==> config.mk <==
export PLATFORM = ihp-sg13g2
export DESIGN_NAME = shot_controller
export DESIGN_NICKNAME = d
export VERILOG_FILES = /design/src/rtl/shot_controller.sv
export SDC_FILE = /design/constraint.sdc
export NUM_CORES = 1
export LEC_CHECK = 0
export ABC_AREA = 1
export BUFFER_PORTS_ARGS = -buffer_cell sg13g2_buf_2
export CORE_AREA = 18 18 95 174
export DETAILED_ROUTE_END_ITERATION = 8
export DIE_AREA = 0 0 113 192
export PLACE_DENSITY = 0.69
export REMOVE_ABC_BUFFERS = 1
export SKIP_LAST_GASP = 1
export SYNTH_ARGS = -nofsm -noshare
export SYNTH_HDL_FRONTEND = slang
export SYNTH_SLANG_ARGS = --single-unit
==> constraint.sdc <==
create_clock -name clk -period 1.1 [get_ports clk]
set_input_delay 0.165 -clock clk [delete_from_list [all_inputs] [get_ports clk]]
set_output_delay 0.165 -clock clk [all_outputs]
set_load 0.05 [all_outputs]
==> src/rtl/shot_controller.sv <==
// Aim/fire controller for a trajectory game: player edits the shot with buttons,
// fires, waits for the trajectory calculator's verdict (or a timeout) and keeps score.
module shot_controller #(
    parameter int MAX_SHOTS = 8,
    parameter int TIMEOUT   = 63
) (
    input  logic       clk,
    input  logic       rst_n,
    input  logic [1:0] sel,
    input  logic       btn_inc,
    input  logic       btn_dec,
    input  logic       btn_fire,
    input  logic       result_valid,
    input  logic       hit,
    input  logic [4:0] positionx,
    output logic [4:0] x_pos,
    output logic [4:0] rise,
    output logic [4:0] run,
    output logic       direction,
    output logic       shoot,
    output logic       busy,
    output logic       game_over,
    output logic       last_hit,
    output logic       timeout_err,
    output logic [3:0] score,
    output logic [3:0] shots_left,
    output logic [4:0] last_x,
    output logic [1:0] dbg_state
);

    typedef enum logic [1:0] {S_IDLE = 2'd0, S_FIRE = 2'd1, S_WAIT = 2'd2, S_OVER = 2'd3} state_t;

    localparam logic [3:0] SHOTS = 4'(MAX_SHOTS);
    localparam logic [7:0] TMO   = 8'(TIMEOUT);

    state_t     r_state;
    logic [4:0] r_x_pos, r_rise, r_run, r_last_x;
    logic [3:0] r_score, r_shots_left;
    logic [7:0] r_cnt;
    logic       r_direction, r_shoot, r_busy, r_game_over, r_last_hit, r_timeout_err;
    logic       r_inc_prev, r_dec_prev, r_fire_prev, r_armed;

    logic       w_inc_edge, w_dec_edge, w_fire_edge, w_edit, w_last_shot;
    logic [7:0] w_cnt_next;

    // r_armed masks the first cycle after reset so a button held through release is not an edge.
    assign w_inc_edge  = r_armed & btn_inc  & ~r_inc_prev;
    assign w_dec_edge  = r_armed & btn_dec  & ~r_dec_prev;
    assign w_fire_edge = r_armed & btn_fire & ~r_fire_prev;
    assign w_edit      = w_inc_edge ^ w_dec_edge;
    assign w_last_shot = (r_shots_left == 4'd1);
    assign w_cnt_next  = r_cnt + 8'd1;

    function automatic logic [4:0] step_sat(input logic [4:0] v, input logic up, input logic [4:0] lo);
        if (up) return (v == 5'd31) ? v : v + 5'd1;
        else    return (v == lo)    ? v : v - 5'd1;
    endfunction

    always_ff @(posedge clk or negedge rst_n) begin
        if (!rst_n) begin
            r_state       <= S_IDLE;
            r_x_pos       <= 5'd16;
            r_rise        <= 5'd1;
            r_run         <= 5'd1;
            r_direction   <= 1'b1;
            r_shoot       <= 1'b0;
            r_busy        <= 1'b0;
            r_game_over   <= 1'b0;
            r_score       <= 4'd0;
            r_shots_left  <= SHOTS;
            r_last_x      <= 5'd0;
            r_last_hit    <= 1'b0;
            r_timeout_err <= 1'b0;
            r_cnt         <= 8'd0;
            r_inc_prev    <= 1'b0;
            r_dec_prev    <= 1'b0;
            r_fire_prev   <= 1'b0;
            r_armed       <= 1'b0;
        end else begin
            r_armed     <= 1'b1;
            r_inc_prev  <= btn_inc;
            r_dec_prev  <= btn_dec;
            r_fire_prev <= btn_fire;
            case (r_state)
                S_IDLE: begin
                    if (w_fire_edge && r_shots_left != 4'd0) begin
                        r_state <= S_FIRE;
                        r_shoot <= 1'b1;
                        r_busy  <= 1'b1;
                    end else if (w_edit) begin
                        case (sel)
                            2'd0:    r_x_pos     <= step_sat(r_x_pos, w_inc_edge, 5'd0);
                            2'd1:    r_rise      <= step_sat(r_rise,  w_inc_edge, 5'd1);
                            2'd2:    r_run       <= step_sat(r_run,   w_inc_edge, 5'd1);
                            default: r_direction <= w_inc_edge;
                        endcase
                    end
                end
                S_FIRE: begin
                    r_state <= S_WAIT;
                    r_shoot <= 1'b0;
                    r_cnt   <= 8'd0;
                end
                S_WAIT: begin
                    r_cnt <= w_cnt_next;
                    // A result arriving on the timeout cycle still wins over the timeout.
                    if (result_valid || w_cnt_next == TMO) begin
                        r_last_hit    <= result_valid & hit;
                        r_timeout_err <= ~result_valid;
                        if (result_valid) r_last_x <= positionx;
                        if (result_valid && hit && r_score != 4'd15) r_score <= r_score + 4'd1;
                        r_shots_left  <= r_shots_left - 4'd1;
                        r_busy        <= 1'b0;
                        r_state       <= w_last_shot ? S_OVER : S_IDLE;
                        r_game_over   <= w_last_shot;
                    end
                end
                S_OVER: begin
                    if (w_fire_edge) begin
                        r_state       <= S_IDLE;
                        r_game_over   <= 1'b0;
                        r_shots_left  <= SHOTS;
                        r_score       <= 4'd0;
                        r_last_hit    <= 1'b0;
                        r_timeout_err <= 1'b0;
                    end
                end
                default: r_state <= S_IDLE;
            endcase
        end
    end

    assign x_pos       = r_x_pos;
    assign rise        = r_rise;
    assign run         = r_run;
    assign direction   = r_direction;
    assign shoot       = r_shoot;
    assign busy        = r_busy;
    assign game_over   = r_game_over;
    assign last_hit    = r_last_hit;
    assign timeout_err = r_timeout_err;
    assign score       = r_score;
    assign shots_left  = r_shots_left;
    assign last_x      = r_last_x;
    assign dbg_state   = r_state;

endmodule

==> results of run 1 <==
-- state kept, by name, indices dropped and copies added, names as in the netlist, 2 cells and up --
signal / flops
shots_left: 4
score: 4
rise: 5
dbg_state: 2
x_pos: 5
last_x: 5
run: 5
r_cnt: 8
-- per-layer routing --
| metal | GRT usage, % | vias to the layer above | part of all wire, % |
|---|---|---|---|
| Metal1 | - | 1289 | - |
| Metal5 | 0 | - | 0 |
| Metal3 | 9.59 | 22 | 45 |
| Metal4 | 0 | 0 | 1.2 |
| Metal2 | 14.1 | 990 | 54 |
-- critical path, cell delays in order, from the launching register on --
cell and delay (ns):
dfrbpq_2 0.20, inv_4 0.03, nor3_2 0.11, buf_2 0.13, nand3_1 0.13, nor2_1 0.12, a21oi_2 0.10, buf_1 0.08
nand3_1 0.04, xnor2_1 0.08
-- synth_stat cells --
| cell type | n |
|---|---|
| buf_1 | 1 |
| a21o_1 | 1 |
| and3_1 | 1 |
| mux2_1 | 5 |
| inv_4 | 1 |
| nor2b_1 | 2 |
| a21oi_2 | 1 |
| nand2_2 | 5 |
| nand3b_1 | 3 |
| nor3_1 | 12 |
| nand2_1 | 64 |
| inv_1 | 41 |
| nand3_1 | 21 |
| nor3_2 | 2 |
| xor2_1 | 2 |
| nor2_1 | 21 |
| nand4_1 | 8 |
| inv_2 | 1 |
| xnor2_1 | 17 |
| nand2b_1 | 6 |
| a221oi_1 | 1 |
| tiehi | 1 |
| dfrbpq_1 | 48 |
| nor2_2 | 5 |
| o21ai_1 | 27 |
| a21oi_1 | 7 |
| buf_2 | 1 |
-- cells by family (layout without fill, tap and decap cells) --
kind of cell / count (synthesis) / after routing
AO/OA/AOI/OAI: 37 / 37
flip-flops: 48 / 48
AND/OR/NAND/NOR: 150 / 150
other: 1 / 1
XOR/XNOR: 19 / 19
buffers and inverters: 45 / 175
multiplexers: 5 / 5
-- area by class of cell --
class	count	area, um2	area share (%)
Multi-Input combinational cell	211	2090	35.0
Timing Repair Buffer	123	1060	17.8
Sequential cell	48	2360	39.4
Tie cell	1	7.26	0.121
Clock buffer	9	212	3.55
Inverter	43	245	4.10
-- stage by stage --
step                      worst slack [ns]  TNS (ns)  util, %
after floorplan                     -0.228     -4.03        -
final                              -0.0734    -0.483     50.5
after global routing                -0.171     -3.00     50.5
after CTS                          -0.0615    -0.275     49.1
after global placement             -0.0514    -0.583     46.4
after detailed placement           -0.0847     -1.06     46.4
-- cells in the final DEF, fill, tap and decap left out --
master / count
buf_1: 62
buf_2: 55
nand2_1: 49
dfrbpq_1: 45
inv_1: 39
o21ai_1: 27
nand3_1: 21
nand2_2: 20
nor2_1: 17
xnor2_1: 17
buf_8: 12
nor2_2: 9
nor3_1: 8
nand4_1: 8
nor3_2: 6
nand2b_1: 6
mux2_1: 5
a21oi_1: 5
a21oi_2: 3
nand3b_1: 3
inv_2: 3
buf_4: 3
dfrbpq_2: 3
nor2b_1: 2
xor2_1: 2
inv_4: 1
and3_1: 1
a221oi_1: 1
a21o_1: 1
tiehi: 1
-- path summary, 6_finish.rpt --
kind                       cells after the start          to
min reg2reg                                    2   game_over
max in group asynchronous                      3      run[1]
max                                            9     rise[3]
min                                            1  r_dec_prev
max reg2reg                                    9     rise[3]
min in group asynchronous                      1   direction
-- report_power, final --
group,total [W],switching [W],internal [W]
Sequential,0.00357,0.000326,0.00324
Clock,0.00102,0.000422,0.000601
Combinational,0.00314,0.00205,0.00109
Total,0.00773,0.00280,0.00494
-- repair_timing --
item	in CTS	in global routing
setup buffers	11	9
setup endpoints to repair	29	30
endpoints found under the hold margin	0	0
resized for setup	9	25
pin swaps	14	15
==> impl_metrics.ini, run 1 <==
[status]
status = finished, violations left
violations = setup timing

[critical_path]
cp-start-kind = flip-flop
startpoint = r_armed
r2r_slack_ns = -0.07
worstPathMaxFanout = 4
rr_startpoint = r_armed
path_class = flip-flop to flip-flop
endpoint_kind = flip-flop
worstPathRequired_ns = 1.15
cp.arrival_ns = 1.22

[synth]
ys_types = 27
synth-xor-area-share_pct = 5.99
synth_comb_area_leader = simple AND/OR/NAND/NOR gates
ys_seq_elements = 48
yosys.area.top_type = dfrbpq_1
syn_area_um2 = 4600
synth_simple_gate_area_share_pct = 27.6
yosysWarnings = 1
synthCells = 305
yosysSeqAreaShare_pct = 51.1
synth_compound_area_share_pct = 7.61
synth_mux_area_share_pct = 1.97
synth_top_area_share_pct = 51.1
avgSynthCellArea_um2 = 15.1
synthTopCellsByArea = dfrbpq_1 (51%), nand2_1 (10%), xnor2_1 (5.4%)

[clocking]
htree_levels = 3
cts_buffers = 9
clock_path_buffers = 2
tritoncts = built
root_buffer = buf_8
insertion_delay_ns = 0.17
clk_pin_slew_ns = 0.03
clock_sinks = 48
postCtsHoldBufs = 0

[place]
gp_congestion = 0.478
dp_hpwl_um = 6710
placed_area_um2 = 5480
portBuffers = 49
dpl.cell_count = 411

[timing]
drv_fanout = 0
tightest_slew_ns = 0.227
hold_viol = 0
slew_headroom_pct = 90.9
finalClockSkew_ns = 0.00333
period_share_pct = 107
slew_viol_final = 0
fmax_ghz = 0.852
setup_ws_ns = -0.0734
holdWs_ns = 0.0958
period_minus_slack_ns = 1.17
setup_viol = 17
rsz0062_at_grt = yes

[worst_hold_path]
hp-class = input port to flip-flop
min-delay-start = btn_dec

[floorplan]
dieArea_um2 = 21700
n_tap_cell = 0
num_io_pins = 50
dieHeight_um = 192
std_cell_rows = 41
start_util_pct = 38.9
die_x_um = 113
core-area_um2 = 11800

[global_route]
antenna_found_initial = 0
grtUsageTotal_pct = 5.81
grt_pass1_vias = 2369
grt_overflow = 0
grt_pass1_wl_um = 14000
grt_max_degree = 9

[drt]
route.metal3.wl_um = 3990
antenna_left = 0
vias = 2301
drt_drc_violations_left = 0
routed_wl_um = 8840
wire_per_inst_um = 20.3
dr.first_iter.drc_count = 105
firstDrtPassIters = 4
wl_metal4_um = 107
vias_per_cell = 5.29
wl_metal2_um = 4740

[layout]
final_nets = 451
layout-drive-gt1-share_pct = 26.4
final_cells = 435
syn_to_final_growth_pct = 29.9
post-route-cell-area_um2 = 5980
antenna_cells = 0
fill_cells = 716

[pwr]
leakagePower_nw = 393
p_per_area_nw_per_um2 = 1290
ir_worst_vdd_uv = 10200
total_power_w = 0.00773

[flow_run]
cap_viol_max_count = 0
(Power assumes the default switching activity.)
==> inputs of run 2 (changes only) <==
- TNS_END_PERCENT: unset -> 30
==> run 2 against run 1 <==
The run still ends with setup timing unresolved. Die area is the same. Combinational power is 2% lower. Sequential power about the same. Register-to-register slack gained 0.03 ns. Critical endpoint is now score[2]. Worst hold slack about the same.
==> impl_metrics.ini, run 2 (same netlist as run 1, synthesis figures left out) <==
[status]
status = finished, violations left
violations = setup timing

[place]
dp_hpwl_um = 6710
dpl.cell_count = 411
portBuffers = 49
gp_congestion = 0.478
place_ws_ns = -0.0847

[timing]
slew_viol_final = 0
drv_fanout = 0
hold_viol = 0
period_share_pct = 104
tightest_slew_ns = 0.234
setup_viol = 22
setup_ws_ns = -0.0465
slew_headroom_pct = 90.7
period_minus_slack_ns = 1.15
finalClockSkew_ns = 0.00245
fmax_ghz = 0.872
rsz0062_at_grt = yes

[drt]
drt_drc_violations_left = 0
dr.first_iter.drc_count = 82
firstDrtPassIters = 4
vias_per_cell = 5.25
vias = 2249
antenna_left = 0
routed_wl_um = 8540
wire_per_inst_um = 20.0

[critical_path]
critPathTopFamily = simple AND/OR/NAND/NOR gates
cpPeakStageDelay_ns = 0.19
endpoint = score[2]
worstPathRequired_ns = 1.16
cp-start-kind = flip-flop
reg2reg_depth = 10
r2r_end = score[2]
endpoint_kind = flip-flop
path_depth = 10
critPathBufInv = 1
worstPathMaxFanout = 5
worst_path_max_delay_cell = dfrbpq_1
startpoint = r_cnt[2]
cp_cell_sequence = nand2_2 > nor3_2 > xnor2_1 > nor2_1 > nand2_2 > nand2_2 > nand3_1 > buf_4 > nand2_2 > nand2_2
path_common_cell = nand2_2
cp.arrival_ns = 1.20
r2r_slack_ns = -0.05
rr_startpoint = r_cnt[2]
path_class = flip-flop to flip-flop

[layout]
regMostFlops = r_cnt
multi_input_area_um2 = 2040
syn_to_final_growth_pct = 27.1
final_util_pct = 49.5
antenna_cells = 0
final_cells = 428
layout-drive-gt1-share_pct = 23.4
largest_reg_flops = 8
fill_cells = 716
layout_common_cells = buf_1 (56), buf_2 (55), nand2_1 (52), dfrbpq_1 (47), inv_1 (40)
area.sequential_um2 = 2350
final_common_cell = buf_1
final_nets = 444

[global_route]
grt_overflow = 0
grt_max_degree = 9
grt_pass1_wl_um = 13800
grt_pass1_vias = 2332
grtUsageTotal_pct = 5.73
antenna_found_initial = 0

[worst_hold_path]
hp-class = input port to flip-flop

[pwr]
ir_worst_vdd_uv = 12800
p_per_area_nw_per_um2 = 1310
leakagePower_nw = 400
total_power_w = 0.00764

[floorplan]
n_tap_cell = 0
die_x_um = 113
core-area_um2 = 11800
num_io_pins = 50
std_cell_rows = 41
dieHeight_um = 192
start_util_pct = 38.9
dieArea_um2 = 21700

[clocking]
tritoncts = built
clock_path_buffers = 2
insertion_delay_ns = 0.17
clock_sinks = 48
clk_pin_slew_ns = 0.03
cts_buffers = 9
root_buffer = buf_8
htree_levels = 3

[flow_run]
cap_viol_max_count = 0
[run 2: where the power goes]
group	total (W)	internal, W	switching, W
registers	0.00355	0.00324	0.000311
logic	0.00307	0.00106	0.00201
clock network	0.00102	0.000601	0.000420
total	0.00764	0.00489	0.00275
[run 2: repair_timing]
item,in CTS,in global routing
resized for setup,5,13
hold buffers,0,0
endpoints found under the setup margin,29,29
pin swaps,7,8
setup buffers,4,5
gates cloned,0,0
[run 2: metal layers]
| metal | wire [um] | vias up | global-route usage, % |
|---|---|---|---|
| Metal2 | 4440 | 951 | 13.8 |
| Metal1 | - | 1274 | - |
| Metal3 | 3940 | 24 | 9.53 |
| Metal5 | 0 | - | 0 |
| Metal4 | 161 | 0 | 0 |
[run 2: worst min path at each step]
stage,start,to,slack [ns],depth (start not counted)
floorplan,btn_dec,r_dec_prev,0.20,0
global placement,btn_inc,r_inc_prev,0.27,1
detailed placement,btn_inc,r_inc_prev,0.27,1
CTS,btn_inc,r_inc_prev,0.08,1
global route,btn_inc,r_inc_prev,0.08,1
finish,btn_dec,r_dec_prev,0.1,1
[run 2: per-stage QoR]
step	hold slack [ns]	setup TNS, ns	instance area, um2
2_1_floorplan	0.197	-4.03	4580
3_3_place_gp	0.269	-0.583	5480
3_5_place_dp	0.271	-1.06	5480
4_1_cts	0.0848	-0.717	5740
5_1_grt	0.0816	-3.14	5850
6_report	0.0956	-0.526	5850
[run 2: area by class of cell]
cell class	instances	area share, %
Multi-Input combinational cell	211	34.8
Tie cell	1	0.124
Sequential cell	48	40.2
Clock buffer	9	3.63
Inverter	43	4.16
Timing Repair Buffer	116	17.0
==> inputs of run 3 (changes only) <==
==> constraint.sdc (replaced) <==
create_clock -name clk -period 1.1 [get_ports clk]
set_input_delay 0.165 -clock clk [delete_from_list [all_inputs] [get_ports clk]]
set_output_delay 0.165 -clock clk [all_outputs]
set_load 0.1 [all_outputs]
==> run 3 against run 2 <==
The flow still finishes with violations (setup timing). Sequential power is essentially flat. Final area grew 1.3%. Critical endpoint is now rise[2]. Routed wire length shrank 0.28%. Worst hold slack lost 0.0029 ns. Non-clock buffer count grew 11. Die area is the same. Clock power is essentially flat. Via count grew 1.7%. Critical path type unchanged. Combinational power grew 35%. Total power grew 14%.
==> impl_metrics.ini, run 3 (same netlist as run 1, synthesis figures left out) <==
[critical_path]
path_class = flip-flop to flip-flop
cp-start-kind = flip-flop
worstPathMaxFanout = 4
reg2reg_depth = 9
rr_startpoint = r_armed
worstPathRequired_ns = 1.15
r2r_slack_ns = -0.02
endpoint_kind = flip-flop
r2r_end = rise[2]
cp.arrival_ns = 1.17
startpoint = r_armed

[worst_hold_path]
min_path_cells = 1
min-delay-start = btn_dec
hold-path-endpoint = r_dec_prev
hp-class = input port to flip-flop

[layout]
final_common_cell = buf_1
regMostFlops = r_cnt
fill_cells = 733
syn_to_final_growth_pct = 28.8
final_nets = 455
layout-drive-gt1-share_pct = 23.0
final_cells = 439
largest_reg_flops = 8
final_util_pct = 50.1
layout_common_cells = buf_1 (66), nand2_1 (57), buf_2 (57), dfrbpq_1 (44), inv_1 (40)
antenna_cells = 0
multi_input_area_um2 = 2030
area.sequential_um2 = 2360

[timing]
period_share_pct = 102
drv_fanout = 0
slew_viol_final = 0
holdWs_ns = 0.0927
finalClockSkew_ns = 0.00238
fmax_ghz = 0.889
slew_headroom_pct = 90.6
tightest_slew_ns = 0.235
period_minus_slack_ns = 1.12
hold_viol = 0
setup_viol = 14
rsz0062_at_grt = yes
setup_ws_ns = -0.0245

[floorplan]
dieArea_um2 = 21700
core-area_um2 = 11800
n_tap_cell = 0
dieHeight_um = 192
start_util_pct = 38.9
std_cell_rows = 41
die_x_um = 113
num_io_pins = 50

[status]
status = finished, violations left
violations = setup timing

[global_route]
grt_pass1_vias = 2414
grt_overflow = 0
grt_max_degree = 9
grt_pass1_wl_um = 14100
antenna_found_initial = 0
grtUsageTotal_pct = 5.83

[clocking]
clk_pin_slew_ns = 0.03
tritoncts = built
postCtsHoldBufs = 0
insertion_delay_ns = 0.17
clock_sinks = 48
htree_levels = 3
root_buffer = buf_8
clock_path_buffers = 2
cts_buffers = 9

[place]
dpl.cell_count = 413
portBuffers = 49
dp_hpwl_um = 6590
gp_congestion = 0.480

[pwr]
p_per_area_nw_per_um2 = 1470
leakagePower_nw = 395
ir_worst_vdd_uv = 23500

[drt]
wire_per_inst_um = 19.4
vias_per_cell = 5.21
vias = 2288
dr.first_iter.drc_count = 87
routed_wl_um = 8520
drt_drc_violations_left = 0
antenna_left = 0
firstDrtPassIters = 4

[flow_run]
cap_viol_max_count = 0
==> run 3: what timing repair did <==
item	in CTS	in global routing
gates resized for setup	7	13
endpoints found under the setup margin	28	31
gates cloned	0	0
pin swaps	9	7
setup buffers	14	5
==> run 3: worst max path at each step <==
| stage | to | slack [ns] | cells after the start |
|---|---|---|---|
| 2_1_floorplan | shots_left[0] | -0.41 | 8 |
| 3_3_place_gp | x_pos[4] | -0.05 | 9 |
| 3_5_place_dp | x_pos[4] | -0.07 | 9 |
| 4_1_cts | rise[2] | -0.04 | 9 |
| 5_1_grt | rise[2] | -0.13 | 9 |
| 6_report | rise[2] | -0.02 | 9 |
==> run 3: area by class of cell <==
cell class              instances  area share (%)
multi-input cells             211            34.3
tie cells                       1           0.122
inverters                      43            4.10
flip-flops and latches         48            39.8
clock buffers                   9            3.58
repair buffers                127            18.1
==> run 3: per-stage QoR <==
stage	total power [W]	instance area, um2	setup TNS, ns	setup WS, ns
5_1_grt	0.00915	5930	-3.01	-0.135
2_1_floorplan	0.00663	4580	-10.41	-0.409
3_5_place_dp	0.00760	5500	-0.819	-0.0701
6_report	0.00870	5930	-0.179	-0.0245
4_1_cts	0.00868	5850	-0.113	-0.0433
3_3_place_gp	0.00757	5500	-0.424	-0.0477
==> run 3: critical path: stages, from the launching register on <==
cell and delay (ns):
dfrbpq_2 0.20, buf_1 0.07, nand3b_1 0.10, xnor2_1 0.11
nand3_1 0.13, buf_1 0.10, inv_2 0.04, nand2_2 0.09
nor2_2 0.06, xnor2_1 0.09
==> run 3: power by group <==
part           switching [W]  internal (W)
sequential          0.000310       0.00324
combinational        0.00306       0.00109
clock               0.000403      0.000601
total                0.00377       0.00493
==> run 3: routing by layer <==
metal   vias to the layer above  wire (um)  GRT usage (%)
Metal2                      968       4510           14.3
Metal1                     1294          -              -
Metal4                        0        121              0
Metal3                       26       3880           9.51
Metal5                        -          0              0
